This run uses the IHP SG13G2 PDK with a modified .lib file. The gates' delay, capacitance and power values were changed, so the results differ from those of the original IHP SG13G2. The other PDK files (.lef, .gds, wire RC) are unchanged.

**src/rtl/cpu_clk_ctrl.sv**
```systemverilog
// Run/step controller for the CPU clock enable: converts divider strobes or a
// debounced step button into single-cycle cpu_en pulses and counts them.
module cpu_clk_ctrl #(
    parameter int DEB_TICKS = 20,
    parameter int CNT_W     = 32
) (
    input  logic             CLK,
    input  logic             RST,
    input  logic             tick_fast,
    input  logic             tick_slow,
    input  logic [1:0]       mode,
    input  logic             step_btn,
    input  logic             halt_req,
    input  logic             clr_cnt,
    output logic             cpu_en,
    output logic [2:0]       state_o,
    output logic [CNT_W-1:0] cycle_cnt
);

    localparam int DW = (DEB_TICKS > 1) ? $clog2(DEB_TICKS) : 1;
    localparam logic [DW-1:0]    DEB_LAST = DW'(DEB_TICKS - 1);
    localparam logic [CNT_W-1:0] CNT_MAX  = {CNT_W{1'b1}};

    typedef enum logic [2:0] {
        IDLE   = 3'd0,
        STEP   = 3'd1,
        RUN_S  = 3'd2,
        RUN_F  = 3'd3,
        HALTED = 3'd4
    } state_t;

    state_t        state;
    state_t        mode_state;
    logic          sync_a;
    logic          sync_b;
    logic [DW-1:0] deb_cnt;
    logic          deb_lvl;
    logic          deb_lvl_q;
    logic          step_pulse;

    // Button synchroniser and tick-sampled debouncer; the level only flips after
    // DEB_TICKS consecutive tick samples disagree with it.
    always_ff @(posedge CLK) begin
        if (RST) begin
            sync_a    <= 1'b0;
            sync_b    <= 1'b0;
            deb_cnt   <= {DW{1'b0}};
            deb_lvl   <= 1'b0;
            deb_lvl_q <= 1'b0;
        end else begin
            sync_a    <= step_btn;
            sync_b    <= sync_a;
            deb_lvl_q <= deb_lvl;
            if (tick_fast) begin
                if (sync_b == deb_lvl) begin
                    deb_cnt <= {DW{1'b0}};
                end else if (deb_cnt == DEB_LAST) begin
                    deb_lvl <= ~deb_lvl;
                    deb_cnt <= {DW{1'b0}};
                end else begin
                    deb_cnt <= deb_cnt + DW'(1);
                end
            end
        end
    end

    assign step_pulse = deb_lvl & ~deb_lvl_q;

    // Mode select decode used by every non-halted state.
    always_comb begin
        mode_state = IDLE;
        case (mode)
            2'b00:   mode_state = IDLE;
            2'b01:   mode_state = STEP;
            2'b10:   mode_state = RUN_S;
            2'b11:   mode_state = RUN_F;
            default: mode_state = IDLE;
        endcase
    end

    // Run/step FSM with registered enable; the pulse qualifier uses the current state.
    always_ff @(posedge CLK) begin
        if (RST) begin
            state  <= IDLE;
            cpu_en <= 1'b0;
        end else begin
            case (state)
                IDLE:               state <= mode_state;
                STEP, RUN_S, RUN_F: state <= halt_req ? HALTED : mode_state;
                HALTED:             state <= (mode == 2'b00) ? IDLE : HALTED;
                default:            state <= IDLE;
            endcase
            case (state)
                RUN_F:   cpu_en <= tick_fast  & ~halt_req;
                RUN_S:   cpu_en <= tick_slow  & ~halt_req;
                STEP:    cpu_en <= step_pulse & ~halt_req;
                default: cpu_en <= 1'b0;
            endcase
        end
    end

    assign state_o = state;

    // Saturating cycle counter; a clear beats a coincident increment.
    always_ff @(posedge CLK) begin
        if (RST) begin
            cycle_cnt <= {CNT_W{1'b0}};
        end else if (clr_cnt) begin
            cycle_cnt <= {CNT_W{1'b0}};
        end else if (cpu_en && (cycle_cnt != CNT_MAX)) begin
            cycle_cnt <= cycle_cnt + CNT_W'(1);
        end else begin
            cycle_cnt <= cycle_cnt;
        end
    end

endmodule

```
**config.mk**
```make
export PLATFORM = ihp-sg13g2
export DESIGN_NAME = cpu_clk_ctrl
export DESIGN_NICKNAME = d
export VERILOG_FILES = /design/src/rtl/cpu_clk_ctrl.sv
export SDC_FILE = /design/constraint.sdc
export NUM_CORES = 1
export LEC_CHECK = 0
export BUFFER_PORTS_ARGS = -buffer_cell sg13g2_buf_2
export CAP_MARGIN = 20
export CORE_MARGIN = 20
export CORE_UTILIZATION = 45
export CTS_CLUSTER_DIAMETER = 120
export DETAILED_ROUTE_END_ITERATION = 10
export LIB_FILES = /design/modified/sg13g2_stdcell_typ_1p20V_25C.lib
export PLACE_DENSITY = 0.72
export SYNTH_ARGS = -nofsm -noshare
export SYNTH_HDL_FRONTEND = slang
export SYNTH_SLANG_ARGS = --single-unit
```
**constraint.sdc**
```tcl
create_clock -name CLK -period 6.3 [get_ports CLK]
set_clock_uncertainty 0.05 [all_clocks]
set_input_delay 1.89 -clock CLK [delete_from_list [all_inputs] [get_ports CLK]]
set_output_delay 1.89 -clock CLK [all_outputs]
set_load 0.05 [all_outputs]
```
**ihp-sg13g2_excerpts/config.mk**
```make
# From ihp-sg13g2/config.mk (excerpt)
# The design's config.mk overrides what is set with ?=.
export DONT_USE_CELLS += \
sg13g2_lgcp_1 \
sg13g2_sighold \
sg13g2_slgcp_1 \
sg13g2_dfrbp_2
export MIN_ROUTING_LAYER    ?= Metal2
export MAX_ROUTING_LAYER    ?= Metal5
```
**ihp-sg13g2_excerpts/tech.lef**
```lef
# From ihp-sg13g2/lef/sg13g2_tech.lef (excerpt)
LAYER Metal2
  TYPE ROUTING ;
  DIRECTION VERTICAL ;
  PITCH 0.48 ;
  WIDTH 0.20 ;
END Metal2
LAYER Metal3
  TYPE ROUTING ;
  DIRECTION HORIZONTAL ;
  PITCH 0.42 ;
  WIDTH 0.20 ;
END Metal3
LAYER Metal4
  TYPE ROUTING ;
  DIRECTION VERTICAL ;
  PITCH 0.48 ;
  WIDTH 0.20 ;
END Metal4
LAYER Metal5
  TYPE ROUTING ;
  DIRECTION HORIZONTAL ;
  PITCH 0.42 ;
  WIDTH 0.20 ;
END Metal5
# From ihp-sg13g2/lef/sg13g2_stdcell.lef (excerpt)
SITE CoreSite
  CLASS CORE ;
  SIZE 0.48 BY 3.78 ;
END CoreSite
```
**ihp-sg13g2_excerpts/setRC.tcl**
```tcl
# From ihp-sg13g2/setRC.tcl (excerpt)
# kohm/um and pF/um, for estimates until the routed wires are extracted.
set_layer_rc -layer Metal2 -resistance 2.53519E-03 -capacitance 1.69121E-04
set_layer_rc -layer Metal3 -resistance 1.54329E-03 -capacitance 1.82832E-04
set_layer_rc -layer Metal4 -resistance 6.31424E-04 -capacitance 1.66454E-04
set_layer_rc -layer Metal5 -resistance 6.84051E-04 -capacitance 8.57431E-05
set_wire_rc -signal -resistance 2.07259E-03 -capacitance 1.73072E-04
set_wire_rc -clock -resistance 2.48603E-03 -capacitance 1.44812E-04
```
**ihp-sg13g2_excerpts/modified/cells.lib**
```liberty
/* modified .lib (not the original values) */
/* Excerpt of the modified library that the flow read. Cells: for some kinds of gate, the type with
   the most instances after synthesis (run 1). Some cells of the worst setup path after synthesis
   (run 1) are included. Delay tables are given for some arcs of that path, cut to the rows and
   columns near its slews and loads. Of an arc's conditions, only those that set its delay on the
   path are kept. Further tables are examples, with their first few index points only. Everything
   else is left out. */
/* /design/modified/sg13g2_stdcell_typ_1p20V_25C.lib (modified) */
library (sg13g2_stdcell_typ_1p20V_25C) {
  delay_model : table_lookup;
  capacitive_load_unit (1,pf);
  leakage_power_unit : "1pW";
  time_unit : "1ns";
  voltage_unit : "1V";
  input_threshold_pct_fall : 50;
  input_threshold_pct_rise : 50;
  nom_voltage : 1.2;
  output_threshold_pct_fall : 50;
  output_threshold_pct_rise : 50;
  slew_lower_threshold_pct_fall : 20;
  slew_lower_threshold_pct_rise : 20;
  slew_upper_threshold_pct_fall : 80;
  slew_upper_threshold_pct_rise : 80;
  power_lut_template (POWER_7x7ds1) {
    variable_1 : input_transition_time;
    variable_2 : total_output_net_capacitance;
  }
  lu_table_template (TIMING_DELAY_7x7ds1) {
    variable_1 : input_net_transition;
    variable_2 : total_output_net_capacitance;
  }
  power_lut_template (passive_POWER_7x1ds1) {
    variable_1 : input_transition_time;
  }
  cell (sg13g2_a21oi_1) {
    area : 9.072;
    cell_leakage_power : 103.029;
    pin (Y) {
      direction : "output";
      function : "!((A1*A2)+B1)";
      max_capacitance : 0.3;
      timing () {
        related_pin : "B1";
        timing_sense : negative_unate;
        timing_type : combinational;
        when : "(A1 * !A2)";
        cell_fall (TIMING_DELAY_7x7ds1) {
          index_1 ("0.174, 0.3294");
          index_2 ("0.001, 0.0234, 0.039");
          values ( \
            "0.0523039, 0.145718, 0.18733", \
            "0.0663298, 0.194351, 0.247649" \
          );
        }
      }
      internal_power () {
        related_pin : "B1";
        rise_power (POWER_7x7ds1) {
          index_1 ("0.0186, 0.0966, 0.174");
          index_2 ("0.001, 0.0234, 0.039");
          values ( \
            "0.00205045, 0.00245955, 0.00242181", \
            "0.0019961, 0.00223201, 0.00227592", \
            "0.0021369, 0.00216202, 0.00221642" \
          );
        }
      }
    }
    pin (A1) {
      direction : "input";
      capacitance : 0.00301392;
    }
    pin (A2) {
      direction : "input";
      capacitance : 0.00304949;
    }
    pin (B1) {
      direction : "input";
      capacitance : 0.00287829;
    }
  }
  cell (sg13g2_and2_1) {
    area : 9.072;
    cell_leakage_power : 77.0616;
    pin (X) {
      direction : "output";
      function : "(A*B)";
      max_capacitance : 0.3;
      timing () {
        related_pin : "A";
        timing_sense : positive_unate;
        timing_type : combinational;
        cell_rise (TIMING_DELAY_7x7ds1) {
          index_1 ("0.0186, 0.0966");
          index_2 ("0.001, 0.0234, 0.039");
          values ( \
            "0.106739, 0.217482, 0.287844", \
            "0.158564, 0.270874, 0.341114" \
          );
        }
      }
    }
    pin (A) {
      direction : "input";
      capacitance : 0.00195777;
    }
    pin (B) {
      direction : "input";
      capacitance : 0.00195281;
    }
  }
  cell (sg13g2_buf_1) {
    area : 7.2576;
    cell_leakage_power : 103.698;
    pin (X) {
      direction : "output";
      function : "A";
      max_capacitance : 0.3;
      timing () {
        related_pin : "A";
        timing_sense : positive_unate;
        timing_type : combinational;
        cell_rise (TIMING_DELAY_7x7ds1) {
          index_1 ("0.0186, 0.0966");
          index_2 ("0.001, 0.0234, 0.039");
          values ( \
            "0.0859826, 0.199495, 0.274881", \
            "0.143546, 0.258164, 0.333674" \
          );
        }
      }
    }
    pin (A) {
      direction : "input";
      capacitance : 0.00190125;
    }
  }
  cell (sg13g2_buf_4) {
    area : 14.5152;
    pin (X) {
      direction : "output";
      function : "A";
      max_capacitance : 1.2;
      timing () {
        related_pin : "A";
        timing_sense : positive_unate;
        timing_type : combinational;
        cell_rise (TIMING_DELAY_7x7ds1) {
          index_1 ("0.0186, 0.0966, 0.174");
          index_2 ("0.001, 0.0936");
          values ( \
            "0.122592, 0.253397", \
            "0.194732, 0.327582", \
            "0.245779, 0.382908" \
          );
        }
      }
    }
    pin (A) {
      direction : "input";
      capacitance : 0.00310981;
    }
  }
  cell (sg13g2_dfrbpq_1) {
    area : 48.9888;
    cell_leakage_power : 270.573;
    pin (Q) {
      direction : "output";
      function : "IQ";
      max_capacitance : 0.3;
      timing () {
        related_pin : "CLK";
        timing_sense : non_unate;
        timing_type : rising_edge;
        cell_rise (TIMING_DELAY_7x7ds1) {
          index_1 ("0.0186, 0.0966");
          index_2 ("0.001, 0.0234, 0.039");
          values ( \
            "0.237594, 0.336765, 0.402605", \
            "0.294702, 0.394747, 0.460764" \
          );
        }
      }
    }
    pin (CLK) {
      direction : "input";
      capacitance : 0.00229883;
      internal_power () {
        rise_power (passive_POWER_7x1ds1) {
          index_1 ("0.0186, 0.0966, 0.174");
          values ( \
            "0.00905838, 0.00874161, 0.00876326" \
          );
        }
      }
    }
    pin (D) {
      direction : "input";
      capacitance : 0.00117828;
    }
    pin (RESET_B) {
      direction : "input";
      capacitance : 0.00422193;
    }
    ff (IQ,IQN) {
      clear : "RESET_B'";
      clocked_on : "CLK";
      next_state : "D";
    }
  }
  cell (sg13g2_inv_1) {
    area : 5.4432;
    cell_leakage_power : 48.5125;
    pin (Y) {
      direction : "output";
      function : "!(A)";
      max_capacitance : 0.3;
      timing () {
        related_pin : "A";
        timing_sense : negative_unate;
        timing_type : combinational;
        cell_rise (TIMING_DELAY_7x7ds1) {
          index_1 ("0.0186, 0.0966");
          index_2 ("0.001, 0.0234, 0.039");
          values ( \
            "0.0257059, 0.106121, 0.160171", \
            "0.0497917, 0.159224, 0.215427" \
          );
        }
      }
    }
    pin (A) {
      direction : "input";
      capacitance : 0.00301082;
    }
  }
  cell (sg13g2_mux2_1) {
    area : 18.144;
    cell_leakage_power : 130.56;
    pin (X) {
      direction : "output";
      function : "(!S*A0)+(S*A1)";
      max_capacitance : 0.3;
      timing () {
        related_pin : "A0";
        timing_sense : positive_unate;
        timing_type : combinational;
        cell_rise (TIMING_DELAY_7x7ds1) {
          index_1 ("0.0186, 0.0966");
          index_2 ("0.001, 0.0234, 0.039");
          values ( \
            "0.117421, 0.222382, 0.288357", \
            "0.170204, 0.27566, 0.341778" \
          );
        }
      }
    }
    pin (A0) {
      direction : "input";
      capacitance : 0.00236347;
    }
    pin (A1) {
      direction : "input";
      capacitance : 0.00245192;
    }
    pin (S) {
      direction : "input";
      capacitance : 0.00429276;
    }
  }
  cell (sg13g2_nand4_1) {
    area : 10.8864;
    cell_leakage_power : 83.3303;
    pin (Y) {
      direction : "output";
      function : "!(A*B*C*D)";
      max_capacitance : 0.3;
      timing () {
        related_pin : "A";
        timing_sense : negative_unate;
        timing_type : combinational;
        cell_rise (TIMING_DELAY_7x7ds1) {
          index_1 ("0.0186, 0.0966");
          index_2 ("0.001, 0.0234");
          values ( \
            "0.0335229, 0.111625", \
            "0.0646061, 0.164818" \
          );
        }
      }
    }
    pin (A) {
      direction : "input";
      capacitance : 0.00226811;
    }
    pin (B) {
      direction : "input";
      capacitance : 0.00237817;
    }
    pin (C) {
      direction : "input";
      capacitance : 0.00239297;
    }
    pin (D) {
      direction : "input";
      capacitance : 0.00236948;
    }
  }
  cell (sg13g2_nor2_1) {
    area : 7.2576;
    cell_leakage_power : 56.388;
    pin (Y) {
      direction : "output";
      function : "!(A+B)";
      max_capacitance : 0.3;
      timing () {
        related_pin : "A";
        timing_sense : negative_unate;
        timing_type : combinational;
        cell_rise (TIMING_DELAY_7x7ds1) {
          index_1 ("0.0186, 0.0966, 0.174");
          index_2 ("0.001, 0.0234, 0.039");
          values ( \
            "0.0666972, 0.274938, 0.417687", \
            "0.104321, 0.324424, 0.467652", \
            "0.124764, 0.367602, 0.512657" \
          );
        }
      }
    }
    pin (A) {
      direction : "input";
      capacitance : 0.00331434;
    }
    pin (B) {
      direction : "input";
      capacitance : 0.00318178;
    }
  }
  cell (sg13g2_o21ai_1) {
    area : 9.072;
    cell_leakage_power : 115.242;
    pin (Y) {
      direction : "output";
      function : "!((A1+A2)*B1)";
      max_capacitance : 0.3;
      timing () {
        related_pin : "A1";
        timing_sense : negative_unate;
        timing_type : combinational;
        cell_rise (TIMING_DELAY_7x7ds1) {
          index_1 ("0.0186, 0.0966");
          index_2 ("0.001, 0.0234, 0.039");
          values ( \
            "0.0955833, 0.319787, 0.473307", \
            "0.136348, 0.366126, 0.520051" \
          );
        }
      }
      internal_power () {
        related_pin : "B1";
        rise_power (POWER_7x7ds1) {
          index_1 ("0.0186, 0.0966, 0.174");
          index_2 ("0.001, 0.0234, 0.039");
          values ( \
            "0.00113925, 0.00148473, 0.0014796", \
            "0.00103608, 0.00132595, 0.00135217", \
            "0.00113583, 0.00122864, 0.00132037" \
          );
        }
      }
    }
    pin (A1) {
      direction : "input";
      capacitance : 0.00256238;
    }
    pin (A2) {
      direction : "input";
      capacitance : 0.00253886;
    }
    pin (B1) {
      direction : "input";
      capacitance : 0.00243932;
    }
  }
  cell (sg13g2_or2_1) {
    area : 9.072;
    pin (X) {
      direction : "output";
      function : "(A+B)";
      max_capacitance : 0.3;
      timing () {
        related_pin : "A";
        timing_sense : positive_unate;
        timing_type : combinational;
        cell_rise (TIMING_DELAY_7x7ds1) {
          index_1 ("0.174, 0.3294");
          index_2 ("0.001, 0.0234");
          values ( \
            "0.195045, 0.306874", \
            "0.252632, 0.367609" \
          );
        }
      }
    }
    pin (A) {
      direction : "input";
      capacitance : 0.00234531;
    }
    pin (B) {
      direction : "input";
      capacitance : 0.00218226;
    }
  }
  cell (sg13g2_or3_1) {
    area : 12.7008;
    cell_leakage_power : 120.704;
    pin (X) {
      direction : "output";
      function : "(A+B+C)";
      max_capacitance : 0.3;
    }
    pin (A) {
      direction : "input";
      capacitance : 0.00246452;
    }
    pin (B) {
      direction : "input";
      capacitance : 0.00240125;
    }
    pin (C) {
      direction : "input";
      capacitance : 0.00228293;
    }
  }
  cell (sg13g2_tiehi) {
    area : 7.2576;
    cell_leakage_power : 30.1944;
    pin (L_HI) {
      direction : "output";
      function : "1";
    }
  }
  cell (sg13g2_xnor2_1) {
    area : 14.5152;
    cell_leakage_power : 202.558;
    pin (Y) {
      direction : "output";
      function : "!(A^B)";
      max_capacitance : 0.3;
      timing () {
        related_pin : "A";
        timing_sense : non_unate;
        timing_type : combinational;
        cell_rise (TIMING_DELAY_7x7ds1) {
          index_1 ("0.0186, 0.0966");
          index_2 ("0.001, 0.0234");
          values ( \
            "0.0674512, 0.231155", \
            "0.101603, 0.271043" \
          );
        }
      }
    }
    pin (A) {
      direction : "input";
      capacitance : 0.00556557;
    }
    pin (B) {
      direction : "input";
      capacitance : 0.00503743;
    }
  }
}
```
Results with the modified .lib:
---- Use of the excerpt's cells after synthesis (run 1) ----
instances and area
  library cell      count  area of all instances (um^2)
  dfrbpq_1          45     2204.5
  a21oi_1           25     226.8
  nor2_1            23     166.9
  o21ai_1           19     172.4
  and2_1            18     163.3
  nand4_1           12     130.6
  or3_1             8      101.6
  mux2_1            7      127.0
  inv_1             6      32.7
  buf_1             5      36.3
  xnor2_1           4      58.1
  buf_4             1      14.5
  or2_1             1      9.1
  tiehi             1      7.3
  other types (17)  87     907.1
  total             262    4358.1

---- Worst setup path after synthesis (run 1), arc by arc ----
No wires, ideal clock.
launch
  kind .................................... input to register
  arrival at the input port ............... 1.8900 ns
arcs
  library cell  pins     edges         slew at the input (ns)  load (pF)  arc delay (ns)  arrival at the output (ns)
  buf_1         A -> X   rise -> rise  0.0000                  0.0314     0.2244          2.1144
  or2_1         A -> X   rise -> rise  0.2353                  0.0019     0.2224          2.3368
  buf_1         A -> X   rise -> rise  0.0450                  0.0108     0.1555          2.4923
  buf_4         A -> X   rise -> rise  0.0943                  0.0312     0.2359          2.7282
  buf_1         A -> X   rise -> rise  0.0869                  0.0295     0.2803          3.0085
  a21oi_1       B1 -> Y  rise -> fall  0.2223                  0.0012     0.0575          3.0661
at the end point
  data arrival time ....................... 3.0661 ns
  required time ........................... 6.0515 ns
  path slack .............................. 2.9854 ns

Results with the modified .lib:
==> results_dict.tcl, run 1 <==
set metrics [dict create \
    status "completed" \
    max_freq_mhz 319 \
    fp.dieArea_mm2 0.0192 \
    cp_top_family "flip-flops" \
    overflow 0 \
    syn_to_final_growth_pct 18.9 \
    viasPerCell 5.92 \
    crit_required_ns 4.36 \
    critPathSlowestCell "dfrbpq_1" \
    cts_buffer_depth 2 \
    crit_type "register to primary output" \
    critical_path.max_fanout 7 \
    dr.pass1.iters 4 \
    grt_pass1_wl_um 12700 \
    cts_sinks 45 \
    drt-wirelength-per-cell_um 22.3 \
    cts_buffers 9 \
    wl_um 7980 \
    fin_area_mm2 0.00518 \
    drtAntennaViolNets 0 \
    coreArea_mm2 0.00925 \
    ys_warn_count 1 \
    drv_cap 0 \
    grt_pass1_vias 2070 \
    cp_slowest_stage_delay_ns 0.41 \
    first_iter_violations 97 \
    drive_gt1_frac 0.174 \
    fin_crit_sh 0.497 \
    numPlacedInstances 345 \
    diodes 0 \
    placed_area_mm2 0.00503 \
    cts_hold_buffers 0 \
    port_buffers 44 \
    ir_worst_vdd_uv 921 \
    taps 0 \
    dp_hpwl_um 6180 \
    initial_core_util 0.471 \
    post-route-util 0.560 \
    min_period_ns 3.13 \
    arrival_ns 1.19 \
    rsz0062_at_grt "no" \
    nets 365 \
    power_uw 423 \
    die_h_um 138 \
    rows 25 \
    worstPathCellList "buf_2" \
    syn_avg_cell_area_um2 16.6 \
    power_leakage_nw 151 \
    fin_setup_tns_ns 0 \
    rrSetupSlack_ns 3.77 \
    drv_fanout 0 \
    die_w_um 138 \
    maxSlewHeadroom 0.749 \
    postCtsSetupBuffers 0 \
    syn_inst 262 \
    root_buffer "buf_4" \
    clk_pin_slew_ns 0.08 \
    critPathCaptureType "primary output" \
    worst_pin_slew_ns 0.629 \
    cts_resized 0 \
    critPathLaunchType "register" \
    grt_util_all_layers 0.0586 \
    num_vias 2115 \
    hp-class "register to register" \
    clk_latency_ns 0.42 \
    fin_cells 357 \
    seq_area_frac_synth 0.506 \
    crit_buf_inv 1 \
    htreeDepth 3 \
    syn_area_mm2 0.00436 \
    antenna_found_initial 0 \
    yosysUniqueCellTypes 31 \
    setup_viol 0 \
    pwr_density_cell_mw_per_mm2 81.7 \
    ios 45 \
    yosys_register_bits 45 \
    cts_tree "built" \
    slew_violations 0 \
    hold_viol_final 0 \
    drcViolationCount 0 \
    gp_congestion 0.523 \
    grt_start_max_net_pins 9 \
]
[stage by stage]
stage	setup slack (ns)	hold WS, ns
floorplan	2.99	0.341
global placement	2.84	0.347
detailed placement	2.79	0.355
CTS	3.15	0.391
global route	3.07	0.406
finish	3.17	0.386
[flip-flops by register name, indices dropped and copies added, names as in the netlist]
signal,cells
cpu_en,1
state_o,3
sync_b,1
cycle_cnt,32
sync_a,1
deb_lvl,1
deb_lvl_q,1
deb_cnt,5
[cell type report]
| type | count | area (um^2) |
|---|---|---|
| inverter | 6 | 32.7 |
| tie | 45 | 327 |
| clock buffer | 12 | 158 |
| fill | 543 | 4070 |
| multi-input combinational | 200 | 2030 |
| sequential | 45 | 2200 |
| timing repair buffer | 49 | 435 |
[cell usage after synthesis]
cell,n,area [um^2]
a21oi_1,25,227
a221oi_1,1,14.5
a22oi_1,2,21.7
and2_1,18,163
and3_1,7,88.9
and4_1,4,58.1
buf_1,5,36.3
buf_2,4,36.3
buf_4,1,14.5
dfrbpq_1,45,2200
inv_1,6,32.7
mux2_1,7,127
nand2_1,12,87.1
nand2_2,1,10.9
nand2b_1,7,63.5
nand3_1,11,99.8
nand3b_1,2,25.4
nand4_1,12,131
nor2_1,23,167
nor2b_1,9,81.6
nor3_1,16,145
nor3_2,2,32.7
nor4_1,3,32.7
nor4_2,3,65.3
o21ai_1,19,172
or2_1,1,9.07
or3_1,8,102
or4_1,2,29.0
tiehi,1,7.26
xnor2_1,4,58.1
xor2_1,1,14.5
[path summary, 6_finish.rpt]
check | to | cells past startpoint | start
min | sync_b | 1 | sync_a
max reg2reg | cycle_cnt[13] | 5 | cycle_cnt[22]
max | cycle_cnt[7] | 1 | cycle_cnt[7]
min reg2reg | sync_b | 1 | sync_a
[layer usage]
layer | global-route usage | up-vias | routed length (um)
Metal4 | 0 | 0 | 164
Metal2 | 0.144 | 959 | 4150
Metal5 | 0 | - | 0
Metal1 | - | 1118 | -
Metal3 | 0.0959 | 38 | 3660
[kinds of logic after synthesis]
| group | share of synthesized area |
|---|---|
| DFF | 0.506 |
| xor gates and xnor gates | 0.0167 |
| buffers and inverters | 0.0275 |
| muxes | 0.0291 |
| and+or+nand+nor | 0.319 |
| other | 0.00167 |
| AOI/OAI and AO/OA | 0.0999 |
[power breakdown]
group	switching, mW	total (mW)	internal, mW
Clock	0.0576	0.0924	0.0348
Sequential	0.00160	0.317	0.315
Combinational	0.0103	0.0142	0.00388
Total	0.0695	0.423	0.354
[layout by cell type, fill, tap and decap left out, types with 8 or more instances in the layout]
master	count
nor3_1	16
buf_2	47
nand2_1	12
buf_4	9
nor2_1	23
or3_1	8
nand3_1	11
tiehi	45
dfrbpq_1	45
a21oi_1	25
nand4_1	12
and2_1	18
nor2b_1	9
o21ai_1	19
Power figures use the tool's default switching activity.
==> run 2, diff against run 1 <==
- PLACE_DENSITY: 0.72 -> 0.75
- clock period: 6.3 -> 2.6 ns (I/O delays scaled with it)
Results with the modified .lib:
==> run 2 against run 1 <==
Die area is the same. Final cell count grew 2.8%. Sequential share of layout area shrank 0.67 points. Critical path depth grew 6. Design area grew 1.7%. First-iteration DRC count grew 51%. Total power grew 140%. Count of clock-buffer cells in the layout is the same. Register-to-register slack lost 3.6 ns. Worst hold slack lost 0.0083 ns. Flip-flop and latch count is the same. Critical endpoint is now cycle_cnt[5].
==> results_dict.tcl, run 2 (same netlist as run 1, synthesis figures left out) <==
set metrics [dict create \
    status "completed" \
    max_freq_mhz 406 \
    fin_cells 367 \
    die_w_um 138 \
    root_buffer "buf_4" \
    coreArea_mm2 0.00925 \
    drv_cap 0 \
    crit_buf_inv 2 \
    grt_pass1_wl_um 13000 \
    drcViolationCount 0 \
    diodes 0 \
    cp_slowest_stage_delay_ns 0.53 \
    switching_share 0.162 \
    grt_util_all_layers 0.0605 \
    hp-class "register to register" \
    clk_pin_slew_ns 0.08 \
    fp.dieArea_mm2 0.0192 \
    num_vias 2118 \
    final_common_cell "buf_2" \
    min_period_ns 2.46 \
    numPlacedInstances 351 \
    cts_tree "built" \
    overflow 0 \
    layout_common_cells "buf_2, tiehi, dfrbpq_1" \
    largest_reg_flops 32 \
    syn_to_final_growth_pct 20.9 \
    fin_setup_tns_ns 0 \
    hold_ws_ns 0.378 \
    worst_pin_slew_ns 0.578 \
    port_buffers 44 \
    viasPerCell 5.77 \
    gp_congestion 0.518 \
    clkPwrFrac 0.215 \
    clk_latency_ns 0.42 \
    power_leakage_nw 151 \
    first_iter_violations 146 \
    setup_viol 0 \
    wl_um 8210 \
    critical_path.max_fanout 6 \
    drt-wirelength-per-cell_um 22.4 \
    initial_core_util 0.471 \
    top_register "cycle_cnt" \
    taps 0 \
    power_frac_seq 0.750 \
    p_int_uw 858 \
    final.setup.worst_slack_ns 0.138 \
    drv_fanout 0 \
    cts_buffer_depth 2 \
    fillers 514 \
    nets 375 \
    htreeDepth 3 \
    post-route-util 0.570 \
    dp_hpwl_um 6310 \
    maxSlewHeadroom 0.770 \
    route.metal3.wl_um 3600 \
    critPathLaunchType "register" \
    rows 25 \
    hold_viol_final 0 \
    ios 45 \
    power_mw 1.02 \
    power_switching_uw 166 \
    drtAntennaViolNets 0 \
    metal4_length_um 292 \
    fin_crit_sh 0.947 \
    comb_power_share 0.035 \
    cp_top_family "simple AND/OR/NAND/NOR gates" \
    critPathCaptureType "register" \
    placed_area_mm2 0.00507 \
    fin_area_mm2 0.00527 \
    ir_worst_vdd_uv 2380 \
    arrival_ns 2.65 \
    pwr_density_cell_mw_per_mm2 194 \
    dr.pass1.iters 4 \
    cts_sinks 45 \
    crit_required_ns 2.79 \
    cpMostUsedCell "a21oi_1" \
    grt_start_max_net_pins 9 \
    grt_pass1_vias 2111 \
    cts_hold_buffers 0 \
    critPathSlowestCell "nand4_1" \
    slew_violations 0 \
    place_ws_ns 0.122 \
    crit_type "register to register" \
    cts_buffers 9 \
    wl_metal2_um 4310 \
    worstPathCellList "and3_1 -> nand4_1 -> nor4_2 -> buf_2 -> buf_1 -> a21oi_1 -> a21oi_1" \
    drive_gt1_frac 0.185 \
    antenna_found_initial 0 \
    die_h_um 138 \
]
==> run 2: changes by cell type in the layout (fill, tap and decap cells not counted), sizes merged <==
cell	delta
buf	+10
==> run 2: worst paths after layout <==
kind / startpoint / to / slack [ns] / cells after the start
worst max register to register: cycle_cnt[28] / cycle_cnt[5] / 0.14 / 7
worst min register to register: sync_a / sync_b / 0.38 / 1
worst max-delay path: cycle_cnt[28] / cycle_cnt[5] / 0.14 / 7
worst min-delay path: sync_a / sync_b / 0.38 / 1
==> run 2: power by group through the flow <==
stage                     Combinational (mW)  Sequential [mW]  Clock [mW]
after floorplan                       0.0194            0.790           0
after global placement                0.0346            0.785           0
after detailed placement              0.0355            0.785           0
after CTS                             0.0356            0.767       0.233
after global routing                  0.0415            0.766       0.256
final                                 0.0361            0.768       0.220
==> run 2: per-layer routing <==
| metal | GRT usage | part of all wire |
|---|---|---|
| Metal5 | 0 | 0 |
| Metal4 | 0 | 0.036 |
| Metal3 | 0.0930 | 0.44 |
| Metal2 | 0.157 | 0.53 |
==> run 2: final cells by class <==
type | count | area, um^2 | area share
Inverter | 6 | 32.7 | 0.00620
Tie cell | 45 | 327 | 0.0620
Multi-Input combinational cell | 200 | 2030 | 0.386
Timing Repair Buffer | 59 | 513 | 0.0974
Sequential cell | 45 | 2210 | 0.419
Clock buffer | 12 | 158 | 0.0299
==> run 2: repair_timing <==
action,in CTS,in global routing
endpoints found under the setup margin,0,11
hold endpoints to repair,0,0
setup buffers,0,4
gates resized for setup,0,3
==> run 2: worst reg2reg max path, stage by stage, from the launching register on <==
cell      delay (ns)
dfrbpq_1        0.35
and3_1          0.33
nand4_1         0.53
nor4_2          0.39
buf_2           0.31
buf_1           0.18
a21oi_1         0.07
a21oi_1         0.08
==> run 3, diff against run 2 <==
- CELL_PAD_IN_SITES_DETAIL_PLACEMENT: default -> 1
- CELL_PAD_IN_SITES_GLOBAL_PLACEMENT: default -> 1
- CORE_UTILIZATION: 45 -> 40
- PLACE_DENSITY: 0.75 -> 0.82
Results with the modified .lib:
==> run 3 against run 2 <==
Die area is 8.8% higher. Highest routed layer unchanged. Critical path depth is 2 lower. Maximum frequency is 6.1% higher. Final cell count is 0.82% lower. Global-route usage is 0.15 points lower. Utilization is 5.7 points lower. Total power is 0.56% higher. Via count is 0.42% higher. Critical path type unchanged.
==> results_dict.tcl, run 3 (same netlist as run 1, synthesis figures left out) <==
set metrics [dict create \
    gp_congestion 0.524 \
    drcViolationCount 0 \
    numPlacedInstances 350 \
    syn_to_final_growth_pct 20.3 \
    dr.pass1.iters 4 \
    top_register "cycle_cnt" \
    drv_cap 0 \
    drive_gt1_frac 0.176 \
    critPathLaunchType "register" \
    fin_crit_sh 0.892 \
    cts_tree "built" \
    clk_pin_slew_ns 0.08 \
    num_vias 2127 \
    hp-class "register to register" \
    dp_hpwl_um 6980 \
    nets 372 \
    fin_area_mm2 0.00524 \
    setup_viol 0 \
    antenna_found_initial 0 \
    clk_latency_ns 0.43 \
    fin_cells 364 \
    diodes 0 \
    status "completed" \
    drv_fanout 0 \
    min_period_ns 2.32 \
    final_common_cell "buf_2" \
    crit_type "register to register" \
    critPathCaptureType "register" \
    root_buffer "buf_4" \
    overflow 0 \
    rows 26 \
    wl_um 9020 \
    critical_path.max_fanout 7 \
    grt_pass1_wl_um 14100 \
    pwr_density_cell_mw_per_mm2 196 \
    taps 0 \
    drtAntennaViolNets 0 \
    max_freq_mhz 431 \
    maxSlewHeadroom 0.803 \
    grt_pass1_vias 2275 \
    cts_sinks 45 \
    die_h_um 144 \
    coreArea_mm2 0.0102 \
    post-route-util 0.512 \
    crit_required_ns 2.80 \
    rsz0062_at_grt "no" \
    cts_buffers 9 \
    hold_ws_ns 0.375 \
    largest_reg_flops 32 \
    arrival_ns 2.52 \
    die_w_um 144 \
    ir_worst_vdd_uv 2100 \
    initial_core_util 0.426 \
    grt_util_all_layers 0.0589 \
    placed_area_mm2 0.00506 \
    cts_buffer_depth 2 \
    drt-wirelength-per-cell_um 24.8 \
    htreeDepth 3 \
    first_iter_violations 101 \
    grt_start_max_net_pins 9 \
    layout_common_cells "buf_2, dfrbpq_1, tiehi" \
    hold_viol_final 0 \
    viasPerCell 5.84 \
    fp.dieArea_mm2 0.0208 \
    power_leakage_nw 164 \
    worst_pin_slew_ns 0.495 \
    port_buffers 44 \
    slew_violations 0 \
    ios 45 \
]
[run 3: metrics by stage]
stage               power, mW  setup TNS [ns]  setup slack (ns)
finish                   1.03               0             0.280
global route             1.07               0             0.117
CTS                      1.04               0            0.0940
detailed placement      0.820         -0.0116           -0.0116
global placement        0.819               0             0.134
floorplan               0.809               0             0.230
[run 3: layout make-up]
class	count	area, um^2
clock buffers	12	158
flip-flops and latches	45	2200
inverters	6	32.7
repair buffers	56	488
tie cells	45	327
fillers	738	4990
multi-input cells	200	2030
[run 3: timing repair]
action	CTS	global route
gates cloned	0	0
pin swaps	0	1
gates resized for setup	1	0
setup buffers	0	2
hold buffers	0	0
setup endpoints to repair	1	9
[run 3: power breakdown]
group          switching [mW]  internal [mW]  total, mW
Sequential            0.00368          0.764      0.767
Clock                   0.142         0.0842      0.226
Combinational          0.0265        0.00952     0.0360
[run 3: layer usage]
metal | vias up | routed length, um | track usage | part of all wire
Metal5 | - | 0 | 0 | 0
Metal4 | 0 | 78 | 0.000658 | 0.0087
Metal3 | 18 | 3940 | 0.0942 | 0.44
Metal2 | 976 | 4990 | 0.147 | 0.55
Metal1 | 1133 | - | - | -
[run 3: critical path: stages, from the launching register on]
cell and delay, ns:
dfrbpq_1 0.39, and4_1 0.40, nand2_1 0.22, nor4_1 0.44, and3_1 0.37, mux2_1 0.27
[run 3: worst paths after layout]
kind | start | endpoint | slack (ns) | depth (start not counted)
setup / recovery | cycle_cnt[7] | cycle_cnt[28] | 0.28 | 5
hold / removal | sync_a | sync_b | 0.37 | 1
setup reg to reg | cycle_cnt[7] | cycle_cnt[28] | 0.28 | 5
hold reg to reg | sync_a | sync_b | 0.37 | 1
